<file path="config.mk">
export PLATFORM = ihp-sg13g2
export DESIGN_NAME = kianv_seq_multiplier
export DESIGN_NICKNAME = d
export VERILOG_FILES = /design/src/rtl/kianv_seq_multiplier_pkg.sv /design/src/rtl/kianv_seq_multiplier.sv
export SDC_FILE = /design/constraint.sdc
export NUM_CORES = 1
export LEC_CHECK = 0
export ABC_AREA = 1
export BUFFER_PORTS_ARGS = -buffer_cell sg13g2_buf_2
export CORE_ASPECT_RATIO = 0.9
export CORE_MARGIN = 20
export CORE_UTILIZATION = 30
export CTS_CLUSTER_SIZE = 5
export DETAILED_ROUTE_END_ITERATION = 8
export PLACE_DENSITY_LB_ADDON = 0.1
export SYNTH_ARGS = -nofsm -noshare
export SYNTH_HDL_FRONTEND = slang
export SYNTH_SLANG_ARGS = --single-unit
</file>
<file path="constraint.sdc">
create_clock -name clk -period 3.43 [get_ports clk]
set_input_delay 0.686 -clock clk [delete_from_list [all_inputs] [get_ports clk]]
set_output_delay 0.686 -clock clk [all_outputs]
set_load 0.005 [all_outputs]
</file>
<file path="src/rtl/kianv_seq_multiplier_pkg.sv">
// Shared definitions for the sequential multiplier.
// Also carries the riscv_defines operation encodings (MUL_OP_* and DIV_OP_*)
// so every file compiled after this one sees the same values.
// Optional feature macro: MUL_EARLY_EXIT_EN (see kianv_seq_multiplier.sv).
`ifndef RISCV_DEFINES_VH
`define RISCV_DEFINES_VH
`define MUL_OP_WIDTH     2
`define MUL_OP_MUL       2'b00
`define MUL_OP_MULH      2'b01
`define MUL_OP_MULHSU    2'b10
`define MUL_OP_MULHU     2'b11
`define DIV_OP_WIDTH     2
`define DIV_OP_DIV       2'b00
`define DIV_OP_DIVU      2'b01
`define DIV_OP_REM       2'b10
`define DIV_OP_REMU      2'b11
`endif

package kianv_seq_multiplier_pkg;

    localparam int MUL_OP_W = `MUL_OP_WIDTH;

    localparam logic [MUL_OP_W-1:0] MUL_OP_MUL    = `MUL_OP_MUL;
    localparam logic [MUL_OP_W-1:0] MUL_OP_MULH   = `MUL_OP_MULH;
    localparam logic [MUL_OP_W-1:0] MUL_OP_MULHSU = `MUL_OP_MULHSU;
    localparam logic [MUL_OP_W-1:0] MUL_OP_MULHU  = `MUL_OP_MULHU;

endpackage

</file>
<file path="src/rtl/kianv_seq_multiplier.sv">
// Radix-2 shift-add sequential multiplier for RV32M MUL/MULH/MULHSU/MULHU.
// Operands are made non-negative on accept, multiplied unsigned over 32
// steps, and the 64-bit product is negated at the end if the signs differ.
// Optional: define MUL_EARLY_EXIT_EN to leave the step loop as soon as the
// remaining multiplier is zero (latency 3 + msb index of |factor2|).
module kianv_seq_multiplier
    import kianv_seq_multiplier_pkg::*;
#(
    parameter int XLEN = 32
) (
    input  logic                     clk,
    input  logic                     resetn,
    input  logic [XLEN-1:0]          factor1,
    input  logic [XLEN-1:0]          factor2,
    input  logic [`MUL_OP_WIDTH-1:0] MULop,
    input  logic                     valid,
    output logic                     ready,
    output logic [XLEN-1:0]          mulRslt
);

    // One-hot state bit positions
    localparam int S_IDLE  = 0;
    localparam int S_CALC  = 1;
    localparam int S_READY = 2;

    localparam logic [2:0] ST_IDLE  = 3'b001;
    localparam logic [2:0] ST_CALC  = 3'b010;
    localparam logic [2:0] ST_READY = 3'b100;

    logic [2:0]        state_q, state_d;
    logic              ready_q, ready_d;
    logic [2*XLEN-1:0] product_q, product_d;
    logic [2*XLEN-1:0] mcand_q, mcand_d;
    logic [XLEN-1:0]   mplier_q, mplier_d;
    logic [4:0]        cnt_q, cnt_d;

    logic              f1_signed, f2_signed;
    logic              f1_neg, f2_neg;
    logic [XLEN-1:0]   f1_abs, f2_abs;
    logic              last_step;

    // Operand signedness and magnitude; 0x80000000 negates to itself,
    // which is the correct unsigned magnitude.
    always_comb begin
        f1_signed = (MULop == MUL_OP_MULH) || (MULop == MUL_OP_MULHSU);
        f2_signed = (MULop == MUL_OP_MULH);
        f1_neg    = f1_signed && factor1[XLEN-1];
        f2_neg    = f2_signed && factor2[XLEN-1];
        f1_abs    = f1_neg ? (~factor1 + 1'b1) : factor1;
        f2_abs    = f2_neg ? (~factor2 + 1'b1) : factor2;
    end

    // Decide whether the current CALC step is the final one
    always_comb begin
`ifdef MUL_EARLY_EXIT_EN
        last_step = (cnt_q == 5'd31) || ((mplier_q >> 1) == '0);
`else
        last_step = (cnt_q == 5'd31);
`endif
    end

    // State register plus reset-controlled flops
    always_ff @(posedge clk) begin
        if (!resetn) begin
            state_q   <= ST_IDLE;
            ready_q   <= 1'b0;
            product_q <= '0;
            cnt_q     <= '0;
        end else begin
            state_q   <= state_d;
            ready_q   <= ready_d;
            product_q <= product_d;
            cnt_q     <= cnt_d;
        end
    end

    // Operand shift registers need no reset; they are loaded on accept
    always_ff @(posedge clk) begin
        mcand_q  <= mcand_d;
        mplier_q <= mplier_d;
    end

    // Next-state logic
    always_comb begin
        state_d = state_q;
        unique case (1'b1)
            state_q[S_IDLE]:  if (valid && !ready_q) state_d = ST_CALC;
            state_q[S_CALC]:  if (last_step) state_d = ST_READY;
            state_q[S_READY]: state_d = ST_IDLE;
            default:          state_d = ST_IDLE;
        endcase
    end

    // Datapath and ready generation per state
    always_comb begin
        ready_d   = 1'b0;
        product_d = product_q;
        mcand_d   = mcand_q;
        mplier_d  = mplier_q;
        cnt_d     = cnt_q;
        unique case (1'b1)
            state_q[S_IDLE]: begin
                if (valid && !ready_q) begin
                    mcand_d   = {{XLEN{1'b0}}, f1_abs};
                    mplier_d  = f2_abs;
                    product_d = '0;
                    cnt_d     = '0;
                end
            end
            state_q[S_CALC]: begin
                if (mplier_q[0]) product_d = product_q + mcand_q;
                mcand_d  = mcand_q << 1;
                mplier_d = mplier_q >> 1;
                cnt_d    = cnt_q + 5'd1;
            end
            state_q[S_READY]: begin
                if (f1_neg ^ f2_neg) product_d = ~product_q + 1'b1;
                ready_d = 1'b1;
            end
            default: ;
        endcase
    end

    assign ready   = ready_q;
    assign mulRslt = (MULop == MUL_OP_MUL) ? product_q[XLEN-1:0]
                                           : product_q[2*XLEN-1:XLEN];

endmodule

</file>
# --- Word level (Yosys, flattened, before mapping) ---
# Cells that the tools add are included.
classes:
  add_sub_neg: 5
  multipliers: 0
  div_mod_pow: 0
  order_cmp: 0
  eq_ne: 7
  shift: 0
  muxes: 17
  bitwise_logic: 4
  reduce_logical: 11
ops:
  columns: ["operator", "n"]
  rows:
  - ["$mux W64", 4]
  - ["$pmux W64 S3", 1]
  - ["$mux W32", 4]
  - ["$pmux W64 S2", 1]
  - ["$add A32 B1 Y32 const B", 2]
  - ["$add A64 B1 Y64 const B", 1]
  - ["$add A64 B64 Y64", 1]
  - ["$not A32 Y32", 2]
  - ["$not A64 Y64", 1]
  - ["$pmux W32 S2", 1]
  - ["$pmux W5 S2", 1]
  - ["$ne A2 B1 Y1 const B", 4]
  - ["$mux W3", 2]
  - ["$pmux W3 S2", 1]
  - ["$add A5 B1 Y5 const B", 1]
  - ["$eq A5 B5 Y1 const B", 1]
  - ["$mux W5", 1]
  - ["$reduce_and A2 Y1", 2]
  - ["$reduce_and A4 Y1", 1]
  - ["$logic_and A1 B1 Y1", 3]
  - ["$reduce_bool A3 Y1", 1]
  - ["$eq A2 B1 Y1 const B", 1]
  - ["$eq A2 B2 Y1 const B", 1]
  - ["$logic_not A2 Y1", 1]
  - ["5 further kinds", 5]
totals:
  reg_bits: 169
  latchBits: 0
  mem_bits_rw: 0
  mem_bits_ro: 0
  in_bits: 69
  out_inout_bits: 33
  n_memories: 0

# --- Logic depth before layout (Yosys ltp) ---
# Gate-level depths: netlist of the first run.
logic_depth:
  ltp_word: 6
  mapped_depth: 40

# --- Worst setup path before layout of the first run ---
# No wires, ideal clock.
synth_timing:
  kind: "input to register"
  start: "in factor1[0]"
  end: "reg mcand_q[30]"
  arrival_time_ns: 3.363
  slack_ns: -0.057
  cell_stages: 34
  path_buffers: 1
  cell_sequence: "or3_1 -> or2_1 -> buf_1 -> nor3_1 -> nand2_1 -> or2_1 -> or2_1 -> nor2_1 -> inv_1 -> nor3_1 -> nand2b_1 -> nor2_1 -> inv_1 -> nor2_1 -> inv_1 -> nor3_1 -> nand2b_1 -> nor2_1 -> inv_1 -> nor2_1 -> inv_1 -> nor3_1 -> nand2b_1 -> nor2_1 -> inv_1 -> nor2_1 -> inv_1 -> nor3_1 -> nand2b_1 -> nand2_1 -> o21ai_1 -> xnor2_1 -> o21ai_1 -> o21ai_1"
synth_via:
  elab_chain_cells: 5
synth_rtl:
  columns: ["element", "line", "rtl"]
  rows:
  - ["start, declared", "kianv_seq_multiplier.sv:13", "input logic [XLEN-1:0] factor1,"]
  - ["$not A32 Y32", "kianv_seq_multiplier.sv:49", "f1_abs = f1_neg ? (~factor1 + 1'b1) : factor1;"]
  - ["$add A32 B1 Y32", "kianv_seq_multiplier.sv:49", null]
  - ["$mux W32", "kianv_seq_multiplier.sv:49", null]
  - ["$mux W64", "kianv_seq_multiplier.sv:103", "if (valid && !ready_q) begin"]
  - ["$pmux W64 S2", "kianv_seq_multiplier.sv:101", "unique case (1'b1)"]
  - ["end signal, assigned", "kianv_seq_multiplier.sv:79", "mcand_q <= mcand_d;"]
  - ["end, declared", "kianv_seq_multiplier.sv:33", "logic [2*XLEN-1:0] mcand_q, mcand_d;"]
# No other way between the ends. The select of a mux whose other input is x is not followed.
# A chain may end at the register's enable or synchronous reset.

# --- Final worst setup path of the first run ---
layout_timing:
  start: "reg product_q[0]"
  end: "reg product_q[3]"
layout_via:
  elab_chain_cells: 4
  elab_cells_between_ends: 6
  classes_between: "add/sub (2); mux (3); bitwise (1)"
layout_rtl:
  columns: ["element", "line", "rtl"]
  rows:
  - ["start, declared", "kianv_seq_multiplier.sv:32", "logic [2*XLEN-1:0] product_q, product_d;"]
  - ["start signal, assigned", "kianv_seq_multiplier.sv:72", "product_q <= product_d;"]
  - ["$not A64 Y64", "kianv_seq_multiplier.sv:117", "if (f1_neg ^ f2_neg) product_d = ~product_q + 1'b1;"]
  - ["$add A64 B1 Y64", "kianv_seq_multiplier.sv:117", null]
  - ["$mux W64", "kianv_seq_multiplier.sv:117", null]
  - ["$pmux W64 S3 *", "kianv_seq_multiplier.sv:101", null]
# Every way passes the cells marked *; elsewhere a longest branch is shown, timed or not. The select of a mux whose other input is x is not followed.

==> impl_summary.log, run 1 <==
INFO  metric synthesis.instances = around 2100
INFO  metric critPathRequiredTime = around 3600 ps
INFO  metric cts.reportedPaths.clkPinSlew = 20 ps
INFO  metric placement_rows = a little over 70
INFO  metric ys.warnings.count = 1
INFO  metric synth_seq_area_share = about a third
INFO  metric tapCellCount = 0
INFO  metric skew = 16.9 ps
INFO  metric cts_tree = built
INFO  metric area_growth = 22.4%
INFO  metric grt_pass1_vias = 14314
INFO  metric critPathMostFrequentCell = buf_1
INFO  metric timing.final.hold_violations = 0
INFO  metric power.ir.vdd_worst = between 6 and 7 mV
INFO  metric dr_wl_metal4 = around 1400 um
INFO  metric timing.final.setup_violations = 3
INFO  metric clock.fmax = between 200 and 300 MHz
INFO  metric port-buffer-count = about 100
INFO  metric dr_wl_metal3 = approximately 30000 um
INFO  metric number_of_hold_buffers_added_after_cts = 0
INFO  metric grt_setup_unrepaired = true
INFO  metric postSynthAreaPerCell = 11.9 sq um
INFO  metric starting_density = between 30 and 40%
INFO  metric report.final.slew_viol_count = 0
INFO  metric htree_num_levels = 5
INFO  metric synth.distinct_cells = 35
INFO  metric io_pins = 102
INFO  metric tritoncts.num_buffers = 49
INFO  metric metal2Wirelength = between 30000 and 40000 um
INFO  metric finish.net_count = between 2000 and 3000
INFO  metric first_iter_violations = ~670
INFO  metric endpoint_kind = flip-flop
INFO  metric ys_dominant_reg_cell = dfrbpq_1
INFO  metric synth.top_cells.by_area = dfrbpq_1, a21oi_1, o21ai_1, nand2_1, nor2_1
INFO  metric cts_sinks = around 170
INFO  metric power_per_cell_area = 238 nW/um^2
INFO  metric drc_errors = 0
INFO  metric status = finished, violations left
INFO  metric dieWidth = approximately 340 um
INFO  metric route.antenna.remaining_nets = 0
INFO  metric post_synth_instance_area = 24800 sq um
INFO  metric layout.cells.non_filler = 2616
INFO  metric clk_path_buf_depth = 3
INFO  metric global_route_wire_length_before_repair = 95100 um
INFO  metric setup.worst_path.class = flip-flop to flip-flop
INFO  metric post-route-min-period = roughly 3500 ps
INFO  metric via_count_of_the_routed_design = 14170
INFO  metric cts_root_buffer = buf_16
INFO  metric drv_fanout = 1
INFO  metric slowest_delay = approximately 180 ps
INFO  metric grt_max_degree = 17
INFO  metric crit_path_max_fanout = 5
INFO  metric die_height = ~310 um
INFO  metric max-slew-margin-rel = between 70% and 80%
INFO  metric nFillCells = between 5000 and 6000
INFO  metric antenna_found_initial = 0
INFO  metric hpwl = about 51000 um
INFO  metric worst-slew-pin-transition = 542 ps
INFO  metric synth_top_area_share = 33.4%
INFO  metric insertion_delay = 310 ps
INFO  metric static_leakage = 3280 nW
INFO  metric hold_ws = 292 ps
INFO  metric max_cap_viol_count = 0
INFO  metric groute.usage.overall = around 7.6%
INFO  metric average_vias_per_placed_instance = about 5.4
INFO  metric die_area = ~110000 sq um
INFO  metric finalWeightedCongestion = between 0.5 and 0.6
INFO  metric timing.critical_path.from_type = flip-flop
INFO  metric drt_wl_total = ~63000 um
INFO  metric first_pass_iters = 4
INFO  metric register_bit_total_from_synthesis = about 170
INFO  metric route.detailed.wl_per_inst = roughly 24 um
INFO  metric critPathArrivalTime = ~3600 ps
INFO  metric netlist.top_cell.by_area = dfrbpq_1
INFO  metric violated_checks = max-fanout violations, negative setup slack
INFO  metric power.total = approximately 7.2 mW
INFO  metric timing.final.ws_setup = -41.6 ps
INFO  metric drive_above_1_share = 9.90%
INFO  metric post-route-period-util = 101%
INFO  metric slowest_stage = dfrbpq_2
INFO  metric placed_cells = between 2000 and 2500
INFO  metric hold_path_class = flip-flop to flip-flop
INFO  metric core_region_area = 81300 sq um
INFO  metric grt_overflow = 0
INFO  metric diodes = 0
==> cells by family (layout without fill, tap and decap cells) <==
group	after synthesis	in the layout	synth area share [%]
flip-flops	169	169	33.4
AND/OR/NAND/NOR	759	759	24.1
other	1	169	0.0293
multiplexers	1	1	0.0731
AO/OA/AOI/OAI	631	631	24.3
XOR/XNOR	72	72	4.21
buffers and inverters	459	815	14.0
==> power breakdown <==
part | internal [mW] | switching, mW | total [mW]
clock network | 2.08 | 0.825 | 2.90
registers | 2.98 | 0.121 | 3.10
logic | 0.425 | 0.797 | 1.22
==> cells in the mapped netlist, types with 31 or more instances <==
cell type	count
a21oi_1	289
a221oi_1	51
buf_1	97
dfrbpq_1	169
inv_1	303
nand2_1	305
nand3_1	45
nor2_1	271
nor2b_1	37
nor3_1	31
o21ai_1	284
xnor2_1	51
==> critical path, delay by kind of cell, from the launching register on <==
| kind | cells | cell delay [ps] |
|---|---|---|
| buffers and inverters | 38 | 2540 |
| AND/OR/NAND/NOR | 4 | 320 |
| AO/OA/AOI/OAI | 3 | 290 |
| flip-flops | 1 | 180 |
==> layer usage <==
metal / GRT usage [%] / share of wire (%)
Metal2: 17.2 / 50
Metal3: 13.5 / 48
Metal4: 0.0158 / 2.2
Metal5: 0 / 0.083
==> repair_timing <==
item,in CTS,in global routing
resized for setup,4,71
cloned,0,0
setup buffers,41,53
setup endpoints to repair,6,41
pin swaps,4,28
==> metrics by stage <==
step | utilization [%] | TNS, ps | setup WS [ps] | cell area, sq um
2_1_floorplan | - | 0 | 12.8 | 26000
4_1_cts | 36.6 | -105 | -42.9 | 29700
3_3_place_gp | 33.4 | -1800 | -251 | 27200
5_1_grt | 37.4 | -3000 | -414 | 30400
3_5_place_dp | 33.4 | -2240 | -258 | 27200
6_report | 37.4 | -78.4 | -41.6 | 30400
==> cells in the final DEF (no fill, tap or decap), drive strengths merged <==
master and count:
buf 496, inv 319, nand2 309, a21oi 290
o21ai 284, nor2 272, tiehi 169, dfrbpq 169
a221oi 51, xnor2 51, nand3 45, nor2b 40
nor3 39, xor2 21, and2 15, nand2b 15
nand3b 8, nand4 8, or2 5, a21o 4
nor4 2, a22oi 2, or3 1, mux2 1
==> cell type report <==
class | instances | area [sq um] | share of cell area [%]
clock buffer | 49 | 2220 | 7.32
clock inverter | 9 | 49.0 | 0.161
inverter | 310 | 1720 | 5.66
multi-input combinational | 1463 | 13300 | 43.9
sequential | 169 | 8280 | 27.3
tie | 169 | 1230 | 4.04
timing repair buffer | 447 | 3550 | 11.7
==> final timing paths <==
check                                            endpoint                 startpoint  cells after the start  slack [ps]
worst max-delay path            product_q[3]$_SDFFE_PN0P_  product_q[0]$_SDFFE_PN0P_                     45         -40
worst min-delay path                cnt_q[2]$_SDFFE_PN0P_      cnt_q[2]$_SDFFE_PN0P_                      2         290
worst max register to register  product_q[3]$_SDFFE_PN0P_  product_q[0]$_SDFFE_PN0P_                     45         -40
worst min register to register      cnt_q[2]$_SDFFE_PN0P_      cnt_q[2]$_SDFFE_PN0P_                      2         290
==> sequential cells by signal, indices dropped and copies added (netlist names) <==
signal	count
product_q	64
mcand_q	64
ready	1
mplier_q	32
state_q	3
cnt_q	5
Power figures use the tool's default switching activity.
==> run 2: changes to the inputs <==
--- a/config.mk
+++ b/config.mk
@@ -9,10 +9,11 @@
 export BUFFER_PORTS_ARGS = -buffer_cell sg13g2_buf_2
 export CORE_ASPECT_RATIO = 0.9
 export CORE_MARGIN = 20
-export CORE_UTILIZATION = 30
+export CORE_UTILIZATION = 56
 export CTS_CLUSTER_SIZE = 5
 export DETAILED_ROUTE_END_ITERATION = 8
 export PLACE_DENSITY_LB_ADDON = 0.1
 export SYNTH_ARGS = -nofsm -noshare
 export SYNTH_HDL_FRONTEND = slang
 export SYNTH_SLANG_ARGS = --single-unit
+export TNS_END_PERCENT = 50
==> run 2 against run 1 <==
The flow still finishes with violations (max-fanout violations, negative setup slack). Final cell count is 1.4% lower. Critical path type unchanged. Utilization is 30 points higher. Clock skew is 9.4 ps higher. Register-to-register slack worse by 60 ps.
==> impl_summary.log, run 2 (synthesis results as in run 1) <==
INFO  metric average_vias_per_placed_instance = a little under 6
INFO  metric timing.final.hold_violations = 0
INFO  metric groute.usage.overall = between 10% and 20%
INFO  metric antenna_found_initial = 0
INFO  metric finish.net_count = around 2600
INFO  metric layout.cells.most_common = inv_1
INFO  metric power.ir.vdd_worst = roughly 6.4 mV
INFO  metric io_pins = 102
INFO  metric route.detailed.wl_per_inst = between 20 and 25 um
INFO  metric post_place_setup_slack = -321 ps
INFO  metric grt_setup_unrepaired = true
INFO  metric placed_cells = ~2400
INFO  metric slowest_delay = around 190 ps
INFO  metric drc_errors = 0
INFO  metric die_area = ~63000 sq um
INFO  metric grt_max_degree = 17
INFO  metric max-slew-margin-rel = 82.0%
INFO  metric via_count_of_the_routed_design = 14870
INFO  metric post-route-period-util = 103%
INFO  metric first_iter_violations = ~1000
INFO  metric cts_sinks = 169
INFO  metric max_cap_viol_count = 0
INFO  metric placement_rows = 52
INFO  metric commonest_cells_after_routing_fill_and_taps_aside = inv_1, buf_1, o21ai_1, a21oi_1, nand2_1
INFO  metric timing.critical_path.from_type = flip-flop
INFO  metric reg_top3 = mcand_q x64, product_q x64, mplier_q x32
INFO  metric skew = 26.4 ps
INFO  metric crit_path_max_fanout = 4
INFO  metric global_route_wire_length_before_repair = 85400 um
INFO  metric tritoncts.num_buffers = between 40 and 50
INFO  metric worst-slew-pin-transition = 452 ps
INFO  metric diodes = 0
INFO  metric hold_path_class = flip-flop to flip-flop
INFO  metric timing.final.setup_violations = 2
INFO  metric timing.final.ws_setup = -97.0 ps
INFO  metric port-buffer-count = 101
INFO  metric critPathMostFrequentCell = buf_1
INFO  metric starting_density = between 50% and 60%
INFO  metric cts_tree = built
INFO  metric clock.fmax = ~280 MHz
INFO  metric cts_root_buffer = buf_8
INFO  metric power_per_cell_area = roughly 220 nW/um^2
INFO  metric endpoint_kind = flip-flop
INFO  metric static_leakage = roughly 1000 nW
INFO  metric critPathRequiredTime = roughly 3700 ps
INFO  metric status = finished, violations left
INFO  metric setup.worst_path.class = flip-flop to flip-flop
INFO  metric report.final.slew_viol_count = 0
INFO  metric violated_checks = max-fanout violations, negative setup slack
INFO  metric insertion_delay = roughly 380 ps
INFO  metric area_growth = 18.5%
INFO  metric drive_above_1_share = 10.4%
INFO  metric htree_num_levels = 5
INFO  metric tapCellCount = 0
INFO  metric grt_overflow = 0
INFO  metric post-route-min-period = around 3500 ps
INFO  metric die_height = 240 um
INFO  metric core_region_area = 43500 sq um
INFO  metric number_of_hold_buffers_added_after_cts = 0
INFO  metric route.antenna.remaining_nets = 0
INFO  metric layout.cells.non_filler = around 2600
INFO  metric slowest_stage = dfrbpq_2
INFO  metric clk_path_buf_depth = 3
INFO  metric grt_pass1_vias = 13671
INFO  metric final_core_util = between 60 and 70%
INFO  metric hpwl = roughly 44000 um
INFO  metric critPathArrivalTime = ~3800 ps
INFO  metric dieWidth = about 260 um
INFO  metric drv_fanout = 1
INFO  metric cts.reportedPaths.clkPinSlew = around 30 ps
INFO  metric drt_wl_total = 55600 um
INFO  metric finalWeightedCongestion = between 0.5 and 0.6
INFO  metric first_pass_iters = 5
==> run 2: cell types whose count changed in the layout (fill, tap and decap cells not counted), moves of 2 or more <==
| cell | previous run | this run |
|---|---|---|
| buf_1 | 328 | 294 |
| buf_16 | 50 | 16 |
| buf_8 | 3 | 36 |
| nand2_1 | 279 | 269 |
| nand2_2 | 30 | 40 |
| a21oi_1 | 287 | 280 |
| a21oi_2 | 3 | 10 |
| inv_1 | 304 | 308 |
| inv_2 | 14 | 10 |
| nor3_1 | 18 | 21 |
| nor3_2 | 21 | 18 |
| buf_2 | 113 | 111 |
==> run 2: worst paths after layout <==
kind | from | end | slack (ps) | cells after the start
hold reg to reg | mplier_q[0]$_DFFE_PP_ | mplier_q[0]$_DFFE_PP_ | 300 | 2
hold / removal | mplier_q[0]$_DFFE_PP_ | mplier_q[0]$_DFFE_PP_ | 300 | 2
setup reg to reg | product_q[0]$_SDFFE_PN0P_ | product_q[45]$_SDFFE_PN0P_ | -100 | 35
setup / recovery | product_q[0]$_SDFFE_PN0P_ | product_q[45]$_SDFFE_PN0P_ | -100 | 35
==> run 2: cell type report <==
type / count / area (sq um)
fillers: 2293 / 14100
multi-input cells: 1463 / 13400
flip-flops and latches: 169 / 8280
repair buffers: 410 / 3240
inverters: 310 / 1710
clock buffers: 49 / 1500
tie cells: 169 / 1230
clock inverters: 9 / 49.0
==> run 2: power breakdown <==
group / switching [mW] / total [mW] / internal, mW
combinational: 0.775 / 1.19 / 0.414
sequential: 0.122 / 3.10 / 2.98
clock: 0.700 / 2.09 / 1.39
total: 1.60 / 6.38 / 4.78
==> run 2: through the flow <==
stage / power [mW] / hold WS [ps] / TNS (ps) / area (sq um)
after global placement: 4.20 / 279 / -752 / 26900
after global routing: 6.66 / 312 / -3030 / 29400
after detailed placement: 4.24 / 291 / -2100 / 26900
after CTS: 6.33 / 301 / 0 / 28500
after floorplan: 3.96 / 270 / 0 / 26000
final: 6.38 / 299 / -107 / 29400
==> run 2: layer usage <==
| layer | share of wire [%] | wire (um) | global-route usage, % |
|---|---|---|---|
| Metal5 | 0.013 | 7 | 0 |
| Metal4 | 6.1 | 3420 | 0.310 |
| Metal3 | 44 | 24300 | 18.1 |
| Metal2 | 50 | 27800 | 27.4 |
==> run 2: what timing repair did <==
item | in CTS | in global routing
hold endpoints to repair | 0 | 0
pin swaps | 1 | 27
endpoints found under the setup margin | 3 | 33
setup buffers | 2 | 74
gates resized for setup | 2 | 88
==> run 2: critical path: cells and delay by family, from the launching register on <==
kind / cells / cell delay (ps)
buffers and inverters: 18 / 1400
AO/OA/AOI/OAI: 1 / 160
AND/OR/NAND/NOR: 16 / 1630
flip-flops: 1 / 190
==> run 3: changes to the inputs <==
--- a/config.mk
+++ b/config.mk
@@ -9,7 +9,8 @@
 export BUFFER_PORTS_ARGS = -buffer_cell sg13g2_buf_2
 export CORE_ASPECT_RATIO = 0.9
 export CORE_MARGIN = 20
-export CORE_UTILIZATION = 56
+export CORE_UTILIZATION = 45
+export CTS_BUF_LIST = sg13g2_buf_2 sg13g2_buf_4 sg13g2_buf_8
 export CTS_CLUSTER_SIZE = 5
 export DETAILED_ROUTE_END_ITERATION = 8
 export PLACE_DENSITY_LB_ADDON = 0.1
==> run 3 against run 2 <==
Design area fell by 0.77%. Combinational power increased by 4%. Global-route usage down 1.6 points. The flow still finishes with violations (max-fanout violations, negative setup slack). Sequential share of layout area grew 0.22 points. Critical path depth grew 8. Via count shrank 2.9%.
==> impl_summary.log, run 3 (synthesis results as in run 1) <==
INFO  metric critPathRequiredTime = 3600 ps
INFO  metric hold_start = cnt_q[4]$_SDFFE_PN0P_
INFO  metric metal2Wirelength = 28300 um
INFO  metric global_route_wire_length_before_repair = 86600 um
INFO  metric maxUsedRoutingLayer = Metal4
INFO  metric port-buffer-count = just over 100
INFO  metric cp_top_family = buffers and inverters
INFO  metric power.total = 6.03 mW
INFO  metric fin_setup_tns = -152 ps
INFO  metric endpoint_kind = flip-flop
INFO  metric timing.final.hold_violations = 0
INFO  metric critPathMostFrequentCell = buf_1
INFO  metric average_vias_per_placed_instance = ~5.6
INFO  metric grt_pass1_vias = 13723
INFO  metric io_pins = ~100
INFO  metric antenna_found_initial = 0
INFO  metric worst_r2r_path_depth = between 40 and 50
INFO  metric die_height = ~260 um
INFO  metric grt_setup_unrepaired = true
INFO  metric finish.net_count = between 2000 and 3000
INFO  metric grt_overflow = 0
INFO  metric worst-slew-pin-transition = 488 ps
INFO  metric clk_path_buf_depth = 3
INFO  metric tritoncts.num_buffers = between 40 and 50
INFO  metric via_count_of_the_routed_design = 14434
INFO  metric dieWidth = between 200 and 300 um
INFO  metric max-slew-margin-rel = just over 80%
INFO  metric diodes = 0
INFO  metric starting_density = 45.8%
INFO  metric post-route-period-util = 102%
INFO  metric route.detailed.wl_per_inst = approximately 22 um
INFO  metric min_delay_path_depth = 2
INFO  metric drv_fanout = 1
INFO  metric max_cap_viol_count = 0
INFO  metric dr_wl_metal3 = approximately 27000 um
INFO  metric hpwl = approximately 46000 um
INFO  metric report.final.slew_viol_count = 0
INFO  metric hold_ws = 291 ps
INFO  metric setup_slack_on_the_worst_flop_to_flop_path = -80 ps
INFO  metric crit-reg2reg-capture = product_q[5]$_SDFFE_PN0P_
INFO  metric cts_sinks = between 150 and 200
INFO  metric worst-path-buf-inv = 34
INFO  metric cts_root_buffer = buf_8
INFO  metric finalWeightedCongestion = between 0.5 and 0.6
INFO  metric timing.critical_path.from_type = flip-flop
INFO  metric setup.worst_path.class = flip-flop to flip-flop
INFO  metric power_per_cell_area = around 210 nW/um^2
INFO  metric groute.usage.overall = about a tenth
INFO  metric slowest_delay = about 190 ps
INFO  metric timing.final.setup_violations = 3
INFO  metric skew = roughly 7.6 ps
INFO  metric drt_wl_total = about 57000 um
INFO  metric reg_top3 = mcand_q x64, product_q x64, mplier_q x32
INFO  metric number_of_hold_buffers_added_after_cts = 0
INFO  metric status = finished, violations left
INFO  metric critPathArrivalTime = around 3700 ps
INFO  metric route.antenna.remaining_nets = 0
INFO  metric crit_path_max_fanout = 5
INFO  metric area_growth = 17.6%
INFO  metric rr_startpoint = product_q[0]$_SDFFE_PN0P_
INFO  metric placement_rows = 58
INFO  metric first_iter_violations = 620
INFO  metric layout.cells.most_common = buf_1
INFO  metric cts.reportedPaths.clkPinSlew = 30 ps
INFO  metric die_area = roughly 76000 sq um
INFO  metric grt_max_degree = 17
INFO  metric tapCellCount = 0
INFO  metric hold_path_class = flip-flop to flip-flop
INFO  metric critical_path_depth = 43
INFO  metric violated_checks = max-fanout violations, negative setup slack
INFO  metric insertion_delay = around 310 ps
INFO  metric nFillCells = 3344
INFO  metric first_pass_iters = 4
INFO  metric timing.final.ws_setup = -76.3 ps
INFO  metric drive_above_1_share = 10.2%
INFO  metric dr_wl_metal4 = about 2200 um
INFO  metric drc_errors = 0
INFO  metric slowest_stage = dfrbpq_2
INFO  metric htree_num_levels = 5
INFO  metric cts_tree = built
INFO  metric terminating_pin_of_the_worst_hold_path = cnt_q[4]$_SDFFE_PN0P_
INFO  metric power.ir.vdd_worst = roughly 4.0 mV
INFO  metric core_region_area = roughly 54000 sq um
INFO  metric commonest_cells_after_routing_fill_and_taps_aside = buf_1, inv_1, o21ai_1, a21oi_1, nand2_1
INFO  metric static_leakage = approximately 1700 nW
INFO  metric final_core_util = ~54%
INFO  metric post_place_setup_slack = -254 ps
INFO  metric post-route-min-period = roughly 3500 ps
INFO  metric clock.fmax = roughly 290 MHz
==> run 3: worst min-delay path, delay by kind of cell (launching register included) <==
kind / cells / cell delay (ps)
flip-flops: 1 / 170
AND/OR/NAND/NOR: 1 / 40
AO/OA/AOI/OAI: 1 / 40
==> run 3: worst max-delay path by stage <==
stage / slack [ps] / endpoint / start
4_1_cts: 20 / product_q[60]$_SDFFE_PN0P_ / product_q[0]$_SDFFE_PN0P_
2_1_floorplan: 10 / mcand_q[30]$_DFFE_PP_ / factor1[0]
3_3_place_gp: -210 / mcand_q[30]$_DFFE_PP_ / factor1[0]
5_1_grt: -390 / product_q[63]$_SDFFE_PN0P_ / product_q[1]$_SDFFE_PN0P_
3_5_place_dp: -250 / mcand_q[30]$_DFFE_PP_ / factor1[0]
6_report: -80 / product_q[5]$_SDFFE_PN0P_ / product_q[0]$_SDFFE_PN0P_
==> run 3: power by group <==
part | switching (mW) | internal (mW) | total (mW)
Combinational | 0.799 | 0.440 | 1.24
Sequential | 0.118 | 2.98 | 3.10
Clock | 0.639 | 1.05 | 1.69
==> run 3: routing by layer <==
| layer | vias to the layer above | track usage (%) |
|---|---|---|
| Metal5 | - | 0 |
| Metal4 | 0 | 0.0680 |
| Metal3 | 376 | 16.9 |
| Metal2 | 6325 | 22.1 |
| Metal1 | 7733 | - |
==> run 3: what timing repair did <==
action	4_1_cts	5_1_grt
cloned	0	0
pin swaps	1	19
endpoints found under the setup margin	10	38
resized for setup	5	81
setup buffers	2	74
==> run 3: layout make-up <==
class / count / area, sq um / area share (%)
Tie cell: 169 / 1230 / 4.21
Clock buffer: 49 / 1160 / 3.96
Inverter: 310 / 1710 / 5.85
Clock inverter: 9 / 49.0 / 0.168
Sequential cell: 169 / 8280 / 28.4
Multi-Input combinational cell: 1463 / 13400 / 45.9
Timing Repair Buffer: 427 / 3360 / 11.5
==> run 3: per-stage QoR <==
stage	std cells	cell area, sq um
after floorplan	2260	26000
after global placement	2463	27000
after detailed placement	2463	27000
after CTS	2523	28300
after global routing	2596	29200
final	2596	29200
